[config.mk]
export PLATFORM = ihp-sg13g2
export DESIGN_NAME = seq_divider_flat
export DESIGN_NICKNAME = d
export VERILOG_FILES = /design/src/rtl/seq_divider_pkg.sv /design/src/rtl/seq_divider_if.sv /design/src/rtl/seq_divider_subtractor_nbits.sv /design/src/rtl/seq_divider.sv /design/src/flat_wrapper.sv
export SDC_FILE = /design/constraint.sdc
export NUM_CORES = 1
export LEC_CHECK = 0
export CAP_MARGIN = 10
export CORE_UTILIZATION = 63
export CTS_CLUSTER_DIAMETER = 120
export DETAILED_ROUTE_END_ITERATION = 10
export DONT_BUFFER_PORTS = 1
export HOLD_SLACK_MARGIN = 0.05
export PLACE_DENSITY = 0.93
export REMOVE_ABC_BUFFERS = 1
export SYNTH_ARGS = -nofsm -noshare
export SYNTH_HDL_FRONTEND = slang
export SYNTH_SLANG_ARGS = --single-unit
export TNS_END_PERCENT = 50
[constraint.sdc]
create_clock -name clk -period 3 [get_ports clk]
set_clock_uncertainty 0.05 [all_clocks]
set_input_delay 0.6 -clock clk [delete_from_list [all_inputs] [get_ports clk]]
set_output_delay 0.6 -clock clk [all_outputs]
set_load 0.01 [all_outputs]
[src/rtl/seq_divider_pkg.sv]
// Shared definitions for the sequential divider: FSM state encoding and
// the default operand width.
package seq_divider_pkg;

   localparam int DEFAULT_BITS = 32;

   typedef enum logic [1:0] {
      IDLE = 2'd0,
      BUSY = 2'd1,
      DONE = 2'd2
   } state_t;

endpackage

[src/rtl/seq_divider_if.sv]
// Request/result bundle of the sequential divider.
// Handshake: start is honoured only while busy=0 and done=0; done is a
// one-cycle pulse, and quotient/remainder/div_by_zero stay valid until the
// next accepted start.
interface seq_divider_if #(
   parameter int N = 32
) ();

   logic         start;
   logic         is_signed;
   logic [N-1:0] dividend;
   logic [N-1:0] divisor;
   logic         busy;
   logic         done;
   logic [N-1:0] quotient;
   logic [N-1:0] remainder;
   logic         div_by_zero;

   modport master (
      output start, is_signed, dividend, divisor,
      input  busy, done, quotient, remainder, div_by_zero
   );

   modport slave (
      input  start, is_signed, dividend, divisor,
      output busy, done, quotient, remainder, div_by_zero
   );

endinterface

[src/rtl/seq_divider_subtractor_nbits.sv]
// Combinational trial subtractor for the restoring divider: a - b with the
// borrow out (set when b > a).
module subtractor_nbits #(
   parameter int W = 33
) (
   input  logic [W-1:0] a,
   input  logic [W-1:0] b,
   output logic [W-1:0] diff,
   output logic         borrow
);

   assign {borrow, diff} = {1'b0, a} - {1'b0, b};

endmodule

[src/rtl/seq_divider.sv]
// Restoring sequential divider, one quotient bit per clock, N+1 cycle latency.
// Optional macro SIGNED_DIV_EN enables signed operation through is_signed.
module seq_divider
   import seq_divider_pkg::*;
#(
   parameter int NUMBER_OF_BITS = DEFAULT_BITS
) (
   input  logic      clk,
   input  logic      rst_n,
   seq_divider_if.slave bus,
   output state_t    fsm_state
);

   localparam int N  = NUMBER_OF_BITS;
   localparam int CW = $clog2(N + 1);

`ifdef SIGNED_DIV_EN
   localparam logic SIGN_EN = 1'b1;
`else
   localparam logic SIGN_EN = 1'b0;
`endif

   state_t        state;
   logic [CW-1:0] count;
   logic [N:0]    prem;
   logic [N-1:0]  dvd;
   logic [N-1:0]  dvs;
   logic          neg_q;
   logic          neg_r;
   logic          busy_q;
   logic          done_q;
   logic [N-1:0]  quot_q;
   logic [N-1:0]  rem_q;
   logic          dbz_q;

   logic          signed_req;
   logic          dvd_neg;
   logic          dvs_neg;
   logic [N-1:0]  dvd_mag;
   logic [N-1:0]  dvs_mag;
   logic [N:0]    shifted;
   logic [N:0]    diff;
   logic          borrow;
   logic [N:0]    r_next;
   logic [N-1:0]  q_next;
   logic [N-1:0]  q_fix;
   logic [N-1:0]  r_fix;

   // Signed requests iterate on magnitudes; signs are restored on the last step.
   assign signed_req = SIGN_EN & bus.is_signed;
   assign dvd_neg    = signed_req & bus.dividend[N-1];
   assign dvs_neg    = signed_req & bus.divisor[N-1];
   assign dvd_mag    = dvd_neg ? (~bus.dividend + 1'b1) : bus.dividend;
   assign dvs_mag    = dvs_neg ? (~bus.divisor + 1'b1)  : bus.divisor;

   assign shifted = (prem << 1) | {{N{1'b0}}, dvd[N-1]};

   subtractor_nbits #(.W(N + 1)) u_sub (
      .a      (shifted),
      .b      ({1'b0, dvs}),
      .diff   (diff),
      .borrow (borrow)
   );

   assign r_next = borrow ? shifted : diff;
   assign q_next = {dvd[N-2:0], ~borrow};
   assign q_fix  = neg_q ? (~q_next + 1'b1) : q_next;
   assign r_fix  = neg_r ? (~r_next[N-1:0] + 1'b1) : r_next[N-1:0];

   always_ff @(posedge clk or negedge rst_n) begin
      if (!rst_n) begin
         state  <= IDLE;
         count  <= '0;
         prem   <= '0;
         dvd    <= '0;
         dvs    <= '0;
         neg_q  <= 1'b0;
         neg_r  <= 1'b0;
         busy_q <= 1'b0;
         done_q <= 1'b0;
         quot_q <= '0;
         rem_q  <= '0;
         dbz_q  <= 1'b0;
      end else begin
         case (state)
            IDLE: begin
               if (bus.start) begin
                  if (bus.divisor == '0) begin
                     state  <= DONE;
                     done_q <= 1'b1;
                     quot_q <= '1;
                     rem_q  <= bus.dividend;
                     dbz_q  <= 1'b1;
                  end else begin
                     state  <= BUSY;
                     busy_q <= 1'b1;
                     dvd    <= dvd_mag;
                     dvs    <= dvs_mag;
                     prem   <= '0;
                     count  <= CW'(N);
                     neg_q  <= dvd_neg ^ dvs_neg;
                     neg_r  <= dvd_neg;
                  end
               end
            end
            BUSY: begin
               prem  <= r_next;
               dvd   <= q_next;
               count <= count - 1'b1;
               // Last iteration: results land together with the done pulse.
               if (count == CW'(1)) begin
                  state  <= DONE;
                  busy_q <= 1'b0;
                  done_q <= 1'b1;
                  quot_q <= q_fix;
                  rem_q  <= r_fix;
                  dbz_q  <= 1'b0;
               end
            end
            DONE: begin
               state  <= IDLE;
               done_q <= 1'b0;
            end
            default: begin
               state  <= IDLE;
               busy_q <= 1'b0;
               done_q <= 1'b0;
            end
         endcase
      end
   end

   assign bus.busy        = busy_q;
   assign bus.done        = done_q;
   assign bus.quotient    = quot_q;
   assign bus.remainder   = rem_q;
   assign bus.div_by_zero = dbz_q;
   assign fsm_state       = state;

endmodule

[src/flat_wrapper.sv]
// flat-port wrapper written by rule: the top's interface ports become plain ports
module seq_divider_flat import seq_divider_pkg::*;
#(
   parameter int NUMBER_OF_BITS = DEFAULT_BITS
)
  (clk, rst_n, fsm_state, bus_start, bus_is_signed, bus_dividend, bus_divisor, bus_busy, bus_done, bus_quotient, bus_remainder, bus_div_by_zero);
  seq_divider_if #(.N((32))) bus_i ();
  input  logic clk;
  input  logic rst_n;
  output state_t fsm_state;
  input wire logic [$bits(bus_i.start)-1:0] bus_start;
  input wire logic [$bits(bus_i.is_signed)-1:0] bus_is_signed;
  input wire logic [$bits(bus_i.dividend)-1:0] bus_dividend;
  input wire logic [$bits(bus_i.divisor)-1:0] bus_divisor;
  output wire logic [$bits(bus_i.busy)-1:0] bus_busy;
  output wire logic [$bits(bus_i.done)-1:0] bus_done;
  output wire logic [$bits(bus_i.quotient)-1:0] bus_quotient;
  output wire logic [$bits(bus_i.remainder)-1:0] bus_remainder;
  output wire logic [$bits(bus_i.div_by_zero)-1:0] bus_div_by_zero;
  assign bus_i.start = bus_start;
  assign bus_i.is_signed = bus_is_signed;
  assign bus_i.dividend = bus_dividend;
  assign bus_i.divisor = bus_divisor;
  assign bus_busy = bus_i.busy;
  assign bus_done = bus_i.done;
  assign bus_quotient = bus_i.quotient;
  assign bus_remainder = bus_i.remainder;
  assign bus_div_by_zero = bus_i.div_by_zero;
  seq_divider #(.NUMBER_OF_BITS(NUMBER_OF_BITS)) u_core (.clk(clk), .rst_n(rst_n), .bus(bus_i), .fsm_state(fsm_state));
endmodule
==> results of run 1 <==
cell type report:
class                           instances  area, sq um  share of cell area [%]
Multi-Input combinational cell        756         7633                   40.77
Sequential cell                       171         8377                   44.75
Timing Repair Buffer                   84        616.9                   3.295
Clock buffer                           49         1504                   8.035
Inverter                               97        529.8                   2.830
Clock inverter                         11        59.88                  0.3198
layer usage:
metal	up-vias	global-route usage (%)	share of wire, %	wire, um
Metal5	-	0	0.016	6
Metal4	2	1.095	9.3	3474
Metal3	524	18.65	43	16060
Metal2	3893	31.08	48	17950
Metal1	4040	-	-	-
synth_stat cells (29+ instances only):
master / instances / area [sq um]
o21ai_1: 176 / 1597
inv_1: 96 / 522.5
nand3_1: 65 / 589.7
dfrbpq_1: 171 / 8377
xor2_1: 29 / 420.9
nand2_1: 112 / 812.9
a21oi_1: 62 / 562.5
nor2_1: 32 / 232.2
buf_1: 68 / 493.5
a22oi_1: 36 / 390.5
nor2b_1: 34 / 308.4
xnor2_1: 38 / 551.6
a21o_1: 39 / 495.3
worst max-delay path by stage:
| stage | endpoint | slack (ps) | depth (start not counted) |
|---|---|---|---|
| detailed placement | u_core.bus.remainder[7]$_DFFE_PN0P_ | 380 | 10 |
| finish | u_core.bus.remainder[13]$_DFFE_PN0P_ | 310 | 14 |
| global route | u_core.bus.remainder[29]$_DFFE_PN0P_ | 150 | 13 |
| floorplan | u_core.bus.remainder[28]$_DFFE_PN0P_ | -980 | 3 |
| global placement | u_core.bus.remainder[13]$_DFFE_PN0P_ | 450 | 14 |
| CTS | u_core.bus.remainder[13]$_DFFE_PN0P_ | 380 | 14 |
worst reg2reg max path, stage delays in order (launching register included):
cell and delay [ps]:
dfrbpq_1 230, nor2b_1 180, a21oi_1 100, o21ai_1 170, nand3_1 120, a21oi_1 110
o21ai_1 90, o21ai_1 200, a21oi_1 120, o21ai_1 310, buf_1 250, nand4_1 140
xnor2_1 250, a21oi_1 130, a21o_1 120
report_power, final:
part	internal [mW]	total (mW)	switching, mW
combinational	1.57	3.86	2.29
sequential	4.58	5.30	0.720
clock	1.59	2.34	0.751
total	7.75	11.5	3.76
cells by family (layout without fill, tap and decap cells):
logic type | Yosys count | in the layout | synth area share, %
xor+xnor | 67 | 67 | 5.620
buf+inv | 183 | 241 | 7.486
flops | 171 | 171 | 48.41
compound gates | 335 | 335 | 19.44
mux | 22 | 22 | 2.317
simple gates | 332 | 332 | 16.72
stage by stage:
step                      cells  area (sq um)
after floorplan            1024         16540
after global placement     1108         17160
after detailed placement   1108         17160
after CTS                  1168         18720
after global routing       1168         18720
final                      1168         18720
flip-flops by register name, indices dropped and copies added, names as in the netlist:
name,count
u_core.bus.done,1
u_core.bus.remainder,32
u_core.count,6
u_core.prem,32
u_core.bus.quotient,32
u_core.bus.busy,1
u_core.fsm_state,2
u_core.bus.div_by_zero,1
u_core.dvd,32
u_core.dvs,32
==> out/results.txt, run 1 <==
nets@finish: 1227
Overall Power: 11.51 mW
status: complete, but fails checks
Ant. Diodes: 0
H-tree depth: 5
Port Buffer Count: 0
Syn Inst Count: 1110
CP max FO: 8
CTS max path bufs: 3
clock-pin slew on the worst setup and hold paths: 30 ps
RePlAce Congestion: 0.5217
# setup viols final: 0
core area: 26840 sq um
worst endpoint required time: 3200 ps
CP peak stage delay: 310 ps
crit path DAT: 2900 ps
worst setup path startpoint: u_core.prem[24]$_DFFE_PN0P_
WHS: 257.8 ps
cell depth of the worst flop-to-flop path: 14
postcts setup bufs: 0
Final ANT Viol Nets: 0
TritonCTS clock tree: done
Seq cells post-synth: 171
initial antenna violation count: 0
first-pass GRT wire length: 57100 um
final WL: 37490 um
Worst Tran Pin Value: 444.6 ps
Syn Area/Cell: 15.59 sq um
CTS Buf Count: 49
largest net degree at the start of global routing: 172
Worst setup EP type: register
crit-path cells: nor2b_1 > a21oi_1 > o21ai_1 > nand3_1 > a21oi_1 > o21ai_1 > o21ai_1 > a21oi_1 > o21ai_1 > buf_1 > nand4_1 > xnor2_1 > a21oi_1 > a21o_1
pins over their fanout limit: 1
peak supply drop: 0.01777 V
die area: 40300 sq um
sequential area share after synthesis: 48.41%
Synthesis Warnings: 1
share of cells above drive strength 1: 5.308%
Hold Buf Count CTS: 0
CTS Sinks: 171
# Taps: 0
DR iter-0 viols: 751
Leak: 642.5 nW
Initial Util: 64.48%
1st-pass router iterations: 5
number of max-cap violations: 0
cell area after synthesis: 17310 sq um
reg2reg start: u_core.prem[24]$_DFFE_PN0P_
Slew Limit Fails: 0
Area growth syn-to-layout: 8.178%
Fin Setup TNS: 0 ps
Final Hold Vio Count: 0
maximum clock rate: 371.5 MHz
Horiz. Die Dim: 200.7 um
startpoint types: register
final core utilization: 69.75%
max_slew headroom: 82.27%
Synth cell types: 38
terminus of the critical flop-to-flop path: u_core.bus.remainder[13]$_DFFE_PN0P_
CTS root buf: buf_8
WHS Path Cells: 2
Post-synth top flop: dfrbpq_1
grt total ovfl: 0
RSZ-0062 raised after global routing: false
DR WL/cell: 32.10 um
CTS-repair resized insts: 0
via density per instance: 7.242
commonest cells after routing, fill and taps aside: o21ai_1, dfrbpq_1, nand2_1, inv_1, buf_1
minimum clock period: 2692 ps
final setup margin: 308.3 ps
WS Path Type: register to register
residual DRC count: 0
final period utilization: 89.72%
fillcell total: 1160
crit-path leading delay family: compound AO/OA/AOI/OAI gates
pre-CTS setup slack: 380.4 ps
P per Cell Area: 614.6 nW/um^2
chip height: 200.7 um
CP max-delay cell: o21ai_1
hpwl dp: 26840 um
worst skew pair latency: 370 ps
GRT Util Overall: 12.36%
Hold Path End: u_core.prem[31]$_DFFE_PN0P_
CP Buf/Inv Count: 1
Min-Delay Path Class: register to register
# rows: 43
leading cell type in the layout, fill and taps excluded: o21ai_1
hold_sp: u_core.prem[31]$_DFFE_PN0P_
I/O pin cnt: 137
Reg2Reg Setup Slack: 310 ps
failing checks: fanout limit
DR vias: 8459
vias in the first global route: 8155
Note: power is estimated with default switching activity, not from simulation.
==> run 2: changes to the inputs <==
--- a/config.mk
+++ b/config.mk
@@ -5,8 +5,9 @@
 export SDC_FILE = /design/constraint.sdc
 export NUM_CORES = 1
 export LEC_CHECK = 0
+export ABC_AREA = 1
 export CAP_MARGIN = 10
-export CORE_UTILIZATION = 63
+export CORE_UTILIZATION = 62
 export CTS_CLUSTER_DIAMETER = 120
 export DETAILED_ROUTE_END_ITERATION = 10
 export DONT_BUFFER_PORTS = 1
==> out/results.txt, run 2 <==
status: complete, but fails checks
failing checks: fanout limit, setup timing
initial antenna violation count: 0 (unchanged)
Metal2 Routed Length: 21830 um (+22%)
RePlAce Congestion: 0.5142 (-1.4%)
grt total ovfl: 0 (unchanged)
RSZ-0062 raised after global routing: true
chip height: 195.6 um (-2.6%)
pins over their fanout limit: 1 (unchanged)
post-synthesis compound-gate area fraction: 13.34% (-6.1 points)
1st-pass router iterations: 5 (unchanged)
clock-pin slew on the worst setup and hold paths: 30 ps (about the same)
max_slew headroom: 82.36% (+0.089 points)
xor and xnor area share after synthesis: 2.632% (-3.0 points)
Synth area leaders: dfrbpq_1, a22oi_1, nand2_1, nor2_1, inv_1
Horiz. Die Dim: 195.6 um (-2.6%)
Post-synth top flop: dfrbpq_1
crit-path most repeated cell: nand2_2
Syn Inst Count: 1014 (-8.6%)
core area: 25450 sq um (-5.2%)
Seq cells post-synth: 171 (unchanged)
Port Buffer Count: 0 (unchanged)
final setup margin: -797.8 ps (-1106 ps)
final period utilization: 126.6% (+37 points)
WS Path Type: register to register
via density per instance: 7.649 (+5.6%)
CTS Sinks: 171 (unchanged)
vias in the first global route: 9536 (+17%)
Hold Buf Count CTS: 0 (unchanged)
leading cell type in the layout, fill and taps excluded: buf_1
main combinational cell family by area after synthesis: simple AND/OR/NAND/NOR gates
DR iter-0 viols: 1353 (+80%)
CP peak stage delay: 200 ps (-110 ps)
Final ANT Viol Nets: 0 (unchanged)
highest metal layer with signal wires: Metal5
CTS root buf: buf_8
Ant. Diodes: 0 (unchanged)
commonest cells in the netlist: dfrbpq_1, nand2_1, inv_1
worst skew pair latency: 390 ps (+20 ps)
share of cells above drive strength 1: 12.59% (+7.3 points)
simple-gate portion of the synthesized area: 21.60% (+4.9 points)
# Taps: 0 (unchanged)
post-synthesis mux area share: 2.054% (-0.26 points)
I/O pin cnt: 137 (unchanged)
crit path DAT: 4000 ps (+1100 ps)
GRT Util Overall: 16.68% (+4.3 points)
minimum clock period: 3798 ps (+1106 ps)
CTS max path bufs: 3 (unchanged)
Synthesis Warnings: 1 (unchanged)
fillcell total: 822 (-29%)
nets@finish: 1425 (+16%)
Synth cell types: 28 (-26%)
CTS Buf Count: 49 (unchanged)
Slew Limit Fails: 0 (unchanged)
TritonCTS clock tree: done
Syn Area/Cell: 15.77 sq um (+1.2%)
Sequential cell area: 8384 sq um (about the same)
startpoint types: register
# setup viols final: 66 (+66)
DR vias: 10450 (+24%)
cell area after synthesis: 15990 sq um (-7.6%)
maximum clock rate: 263.3 MHz (-29%)
Min-Delay Path Class: register to register
Multi-input gate area: 6454 sq um (-15%)
worst endpoint required time: 3210 ps (about the same)
CP max-delay cell: dfrbpq_2
commonest cells after routing, fill and taps aside: buf_1, dfrbpq_1, inv_1, nand2_1, nor2_1
Worst setup EP type: register
# rows: 42 (-2.3%)
sequential area share after synthesis: 52.39% (+4.0 points)
Synth area leader: dfrbpq_1
hpwl dp: 24200 um (-9.8%)
DR WL/cell: 39.97 um (+25%)
most common cell in the synthesized netlist: dfrbpq_1
CP max FO: 7 (-1)
residual DRC count: 0 (unchanged)
Metal3 routed WL: 19720 um (+23%)
Area growth syn-to-layout: 25.05%
largest net degree at the start of global routing: 172 (unchanged)
H-tree depth: 5 (unchanged)
die area: 38270 sq um (-5.0%)
first-pass GRT wire length: 72130 um (+26%)
Initial Util: 62.84% (-1.6 points)
Metal4 wire len: 12700 um (+270%)
Worst Tran Pin Value: 442.3 ps (-2.233 ps)
pre-CTS setup slack: -68.77 ps (-449.2 ps)
Synth top area share: 52.39% (+4.0 points)
Final Hold Vio Count: 0 (unchanged)
final WL: 54600 um (+46%)
number of max-cap violations: 0 (unchanged)
[run 2: changes by cell type in the layout (fill, tap and decap cells not counted), sizes merged, moves of 24 or more]
cell	previous run	this run
a21o	39	2
a22oi	36	93
buf	133	390
inv	108	132
nand2	114	160
nand3	65	27
nor2	32	115
nor2b	36	65
o21ai	176	62
[run 2: repair_timing]
item	4_1_cts	5_1_grt
pin swaps	13	32
endpoints found under the hold margin	0	0
setup buffers	289	49
endpoints found under the setup margin	49	66
resized for setup	16	41
[run 2: worst max-delay path: cells and delay by family, from the launching register on]
family | cells | cell delay [ps]
AND/OR/NAND/NOR | 32 | 2650
AO/OA/AOI/OAI | 4 | 490
buffers and inverters | 3 | 280
flip-flops | 1 | 200
[run 2: layout make-up]
cell class / instances / share of cell area, %
clock inverters: 11 / 0.2994
multi-input cells: 673 / 32.27
repair buffers: 341 / 14.45
inverters: 121 / 3.538
clock buffers: 49 / 7.521
flip-flops and latches: 171 / 41.92
[run 2: cell families (layout without fill, tap and decap cells)]
kind of cell | Yosys count | in the layout
AOI/OAI and AO/OA | 215 | 215
DFF | 171 | 171
and+or+nand+nor | 411 | 411
xor gates and xnor gates | 29 | 29
buffers and inverters | 170 | 522
muxes | 18 | 18
[run 2: path summary, 6_finish.rpt]
kind                                                  from                                    to  slack [ps]  depth (start not counted)
max in group asynchronous                            rst_n    u_core.bus.quotient[5]$_DFFE_PN0P_        2390                          0
worst min-delay path            u_core.dvd[31]$_DFFE_PN0P_            u_core.dvd[31]$_DFFE_PN0P_         270                          2
worst max-delay path            u_core.prem[0]$_DFFE_PN0P_           u_core.prem[28]$_DFFE_PN0P_        -800                         39
min in group asynchronous                            rst_n  u_core.bus.remainder[22]$_DFFE_PN0P_         280                          0
worst max register to register  u_core.prem[0]$_DFFE_PN0P_           u_core.prem[28]$_DFFE_PN0P_        -800                         39
worst min register to register  u_core.dvd[31]$_DFFE_PN0P_            u_core.dvd[31]$_DFFE_PN0P_         270                          2
[run 2: metrics by stage]
stage / TNS, ps / cells / hold slack (ps) / util, % / instance area, sq um
after floorplan: -22320 / 965 / 221.4 / - / 15430
after global placement: 0 / 1029 / 232.6 / 62.85 / 16000
after detailed placement: -1058 / 1029 / 235.6 / 62.85 / 16000
after CTS: -12.91 / 1373 / 244.5 / 77.63 / 19760
after global routing: -51040 / 1366 / 254.4 / 78.58 / 20000
final: -45250 / 1366 / 270.4 / 78.58 / 20000
[run 2: layer usage]
metal   track usage [%]  vias to the layer above
Metal1                -                     4150
Metal4            7.437                       73
Metal2            40.91                     4746
Metal5                0                        -
Metal3            21.57                     1480
Power of run 2 is not shown: default switching activity piles up to over one toggle a cycle in this logic, so the estimate is an artifact.
==> run 3: changes to the inputs <==
--- a/config.mk
+++ b/config.mk
@@ -7,7 +7,9 @@
 export LEC_CHECK = 0
 export ABC_AREA = 1
 export CAP_MARGIN = 10
-export CORE_UTILIZATION = 62
+export CELL_PAD_IN_SITES_DETAIL_PLACEMENT = 1
+export CELL_PAD_IN_SITES_GLOBAL_PLACEMENT = 2
+export CORE_UTILIZATION = 41
 export CTS_CLUSTER_DIAMETER = 120
 export DETAILED_ROUTE_END_ITERATION = 10
 export DONT_BUFFER_PORTS = 1
==> out/results.txt, run 3 (synthesis gave the netlist of run 2 again) <==
max_slew headroom: 85.55% (+3.2 points)
final period utilization: 110.8% (-16 points)
clock-pin slew on the worst setup and hold paths: 30 ps (about the same)
via density per instance: 6.410 (-16%)
CP max-delay cell: dfrbpq_2
failing checks: fanout limit, setup timing
final setup margin: -324.6 ps (+473.2 ps)
initial antenna violation count: 0 (unchanged)
I/O pin cnt: 137 (unchanged)
share of cells above drive strength 1: 13.73% (+1.1 points)
Min-Delay Path Class: register to register
1st-pass router iterations: 5 (unchanged)
chip height: 232.5 um (+19%)
die area: 54060 sq um (+41%)
RSZ-0062 raised after global routing: true
Worst setup EP type: register
leading cell type in the layout, fill and taps excluded: buf_1
RePlAce Congestion: 0.4933 (-4.1%)
Fin Setup TNS: -17360 ps (+27890 ps)
hpwl dp: 27650 um (+14%)
pins over their fanout limit: 1 (unchanged)
Horiz. Die Dim: 232.5 um (+19%)
CP peak stage delay: 200 ps (about the same)
WS Path Type: register to register
Slew Limit Fails: 0 (unchanged)
maximum clock rate: 300.8 MHz (+14%)
number of max-cap violations: 0 (unchanged)
status: complete, but fails checks
minimum clock period: 3325 ps (-473.2 ps)
Area growth syn-to-layout: 21.59%
nets@finish: 1363 (-4.4%)
CP max FO: 7 (unchanged)
DR iter-0 viols: 638 (-53%)
final core utilization: 51.26% (-27 points)
largest net degree at the start of global routing: 172 (unchanged)
GRT Util Overall: 10.81% (-5.9 points)
DR vias: 8359 (-20%)
startpoint types: register
grt total ovfl: 0 (unchanged)
H-tree depth: 5 (unchanged)
CTS Sinks: 171 (unchanged)
CTS Buf Count: 49 (unchanged)
# setup viols final: 66 (unchanged)
Final Hold Vio Count: 0 (unchanged)
Worst Tran Pin Value: 362.3 ps (-79.98 ps)
Reg2Reg Setup Slack: -320 ps (+470 ps)
worst endpoint required time: 3200 ps (about the same)
# Taps: 0 (unchanged)
CTS root buf: buf_8
final WL: 43970 um (-19%)
crit-path most repeated cell: nand2_2
worst skew pair latency: 380 ps (about the same)
crit-path leading delay family: simple AND/OR/NAND/NOR gates
Final ANT Viol Nets: 0 (unchanged)
residual DRC count: 0 (unchanged)
DR WL/cell: 33.72 um (-16%)
core area: 37940 sq um (+49%)
Port Buffer Count: 0 (unchanged)
commonest cells after routing, fill and taps aside: buf_1, dfrbpq_1, inv_1, nand2_1, nor2_1
first-pass GRT wire length: 66980 um (-7.1%)
# rows: 51 (+21%)
Initial Util: 42.16% (-21 points)
crit path DAT: 3530 ps (-470 ps)
fillcell total: 2609 (+220%)
vias in the first global route: 8910 (-6.6%)
TritonCTS clock tree: done
Ant. Diodes: 0 (unchanged)
CTS max path bufs: 3 (unchanged)
CP Buf/Inv Count: 6 (+3)
==> run 3: cell count changes in the layout (fill, tap and decap cells not counted), sizes merged <==
cell,delta
buf,-62
==> run 3: timing repair <==
action,4_1_cts,5_1_grt
endpoints found under the setup margin,65,66
setup buffers,197,24
hold endpoints to repair,0,0
pin swaps,18,27
hold buffers,0,0
resized for setup,13,30
==> run 3: path summary, 6_finish.rpt <==
kind / from / end / depth (start not counted)
max reg2reg: u_core.prem[0]$_DFFE_PN0P_ / u_core.bus.remainder[5]$_DFFE_PN0P_ / 42
min in group asynchronous: rst_n / u_core.dvd[10]$_DFFE_PN0P_ / 0
max: u_core.prem[0]$_DFFE_PN0P_ / u_core.bus.remainder[5]$_DFFE_PN0P_ / 42
min: u_core.count[4]$_DFFE_PN0P_ / u_core.count[4]$_DFFE_PN0P_ / 2
max in group asynchronous: rst_n / u_core.bus.remainder[14]$_DFFE_PN0P_ / 0
min reg2reg: u_core.count[4]$_DFFE_PN0P_ / u_core.count[4]$_DFFE_PN0P_ / 2
==> run 3: through the flow <==
step	area [sq um]	hold slack, ps	instances	setup slack, ps
3_5_place_dp	16240	242.3	1052	-156.9
2_1_floorplan	15430	221.4	965	-475.7
4_1_cts	19290	251.5	1304	-33.22
5_1_grt	19450	236.1	1304	-543.9
3_3_place_gp	16240	233.1	1052	24.76
6_report	19450	249.9	1304	-324.6
==> run 3: layout make-up <==
class	instances	area, sq um	share of cell area, %
sequential	171	8384	43.11
multi-input combinational	673	6436	33.09
timing repair buffer	279	2355	12.11
clock buffer	49	1504	7.735
inverter	121	707.6	3.639
clock inverter	11	59.88	0.3079
==> run 3: worst reg2reg max path, delay by kind of cell (launching register included) <==
| family | cells | stage delay [ps] |
|---|---|---|
| and+or+nand+nor | 32 | 2090 |
| buffers and inverters | 6 | 530 |
| AOI/OAI and AO/OA | 4 | 310 |
| DFF | 1 | 200 |
==> run 3: routing by layer <==
layer / vias to the layer above / track usage, % / wire length [um]
Metal1: 4029 / - / -
Metal2: 4031 / 28.17 / 23880
Metal3: 297 / 15.12 / 17460
Metal4: 2 / 1.521 / 2614
Metal5: - / 0 / 8
Power of run 3 is left out for the same reason.
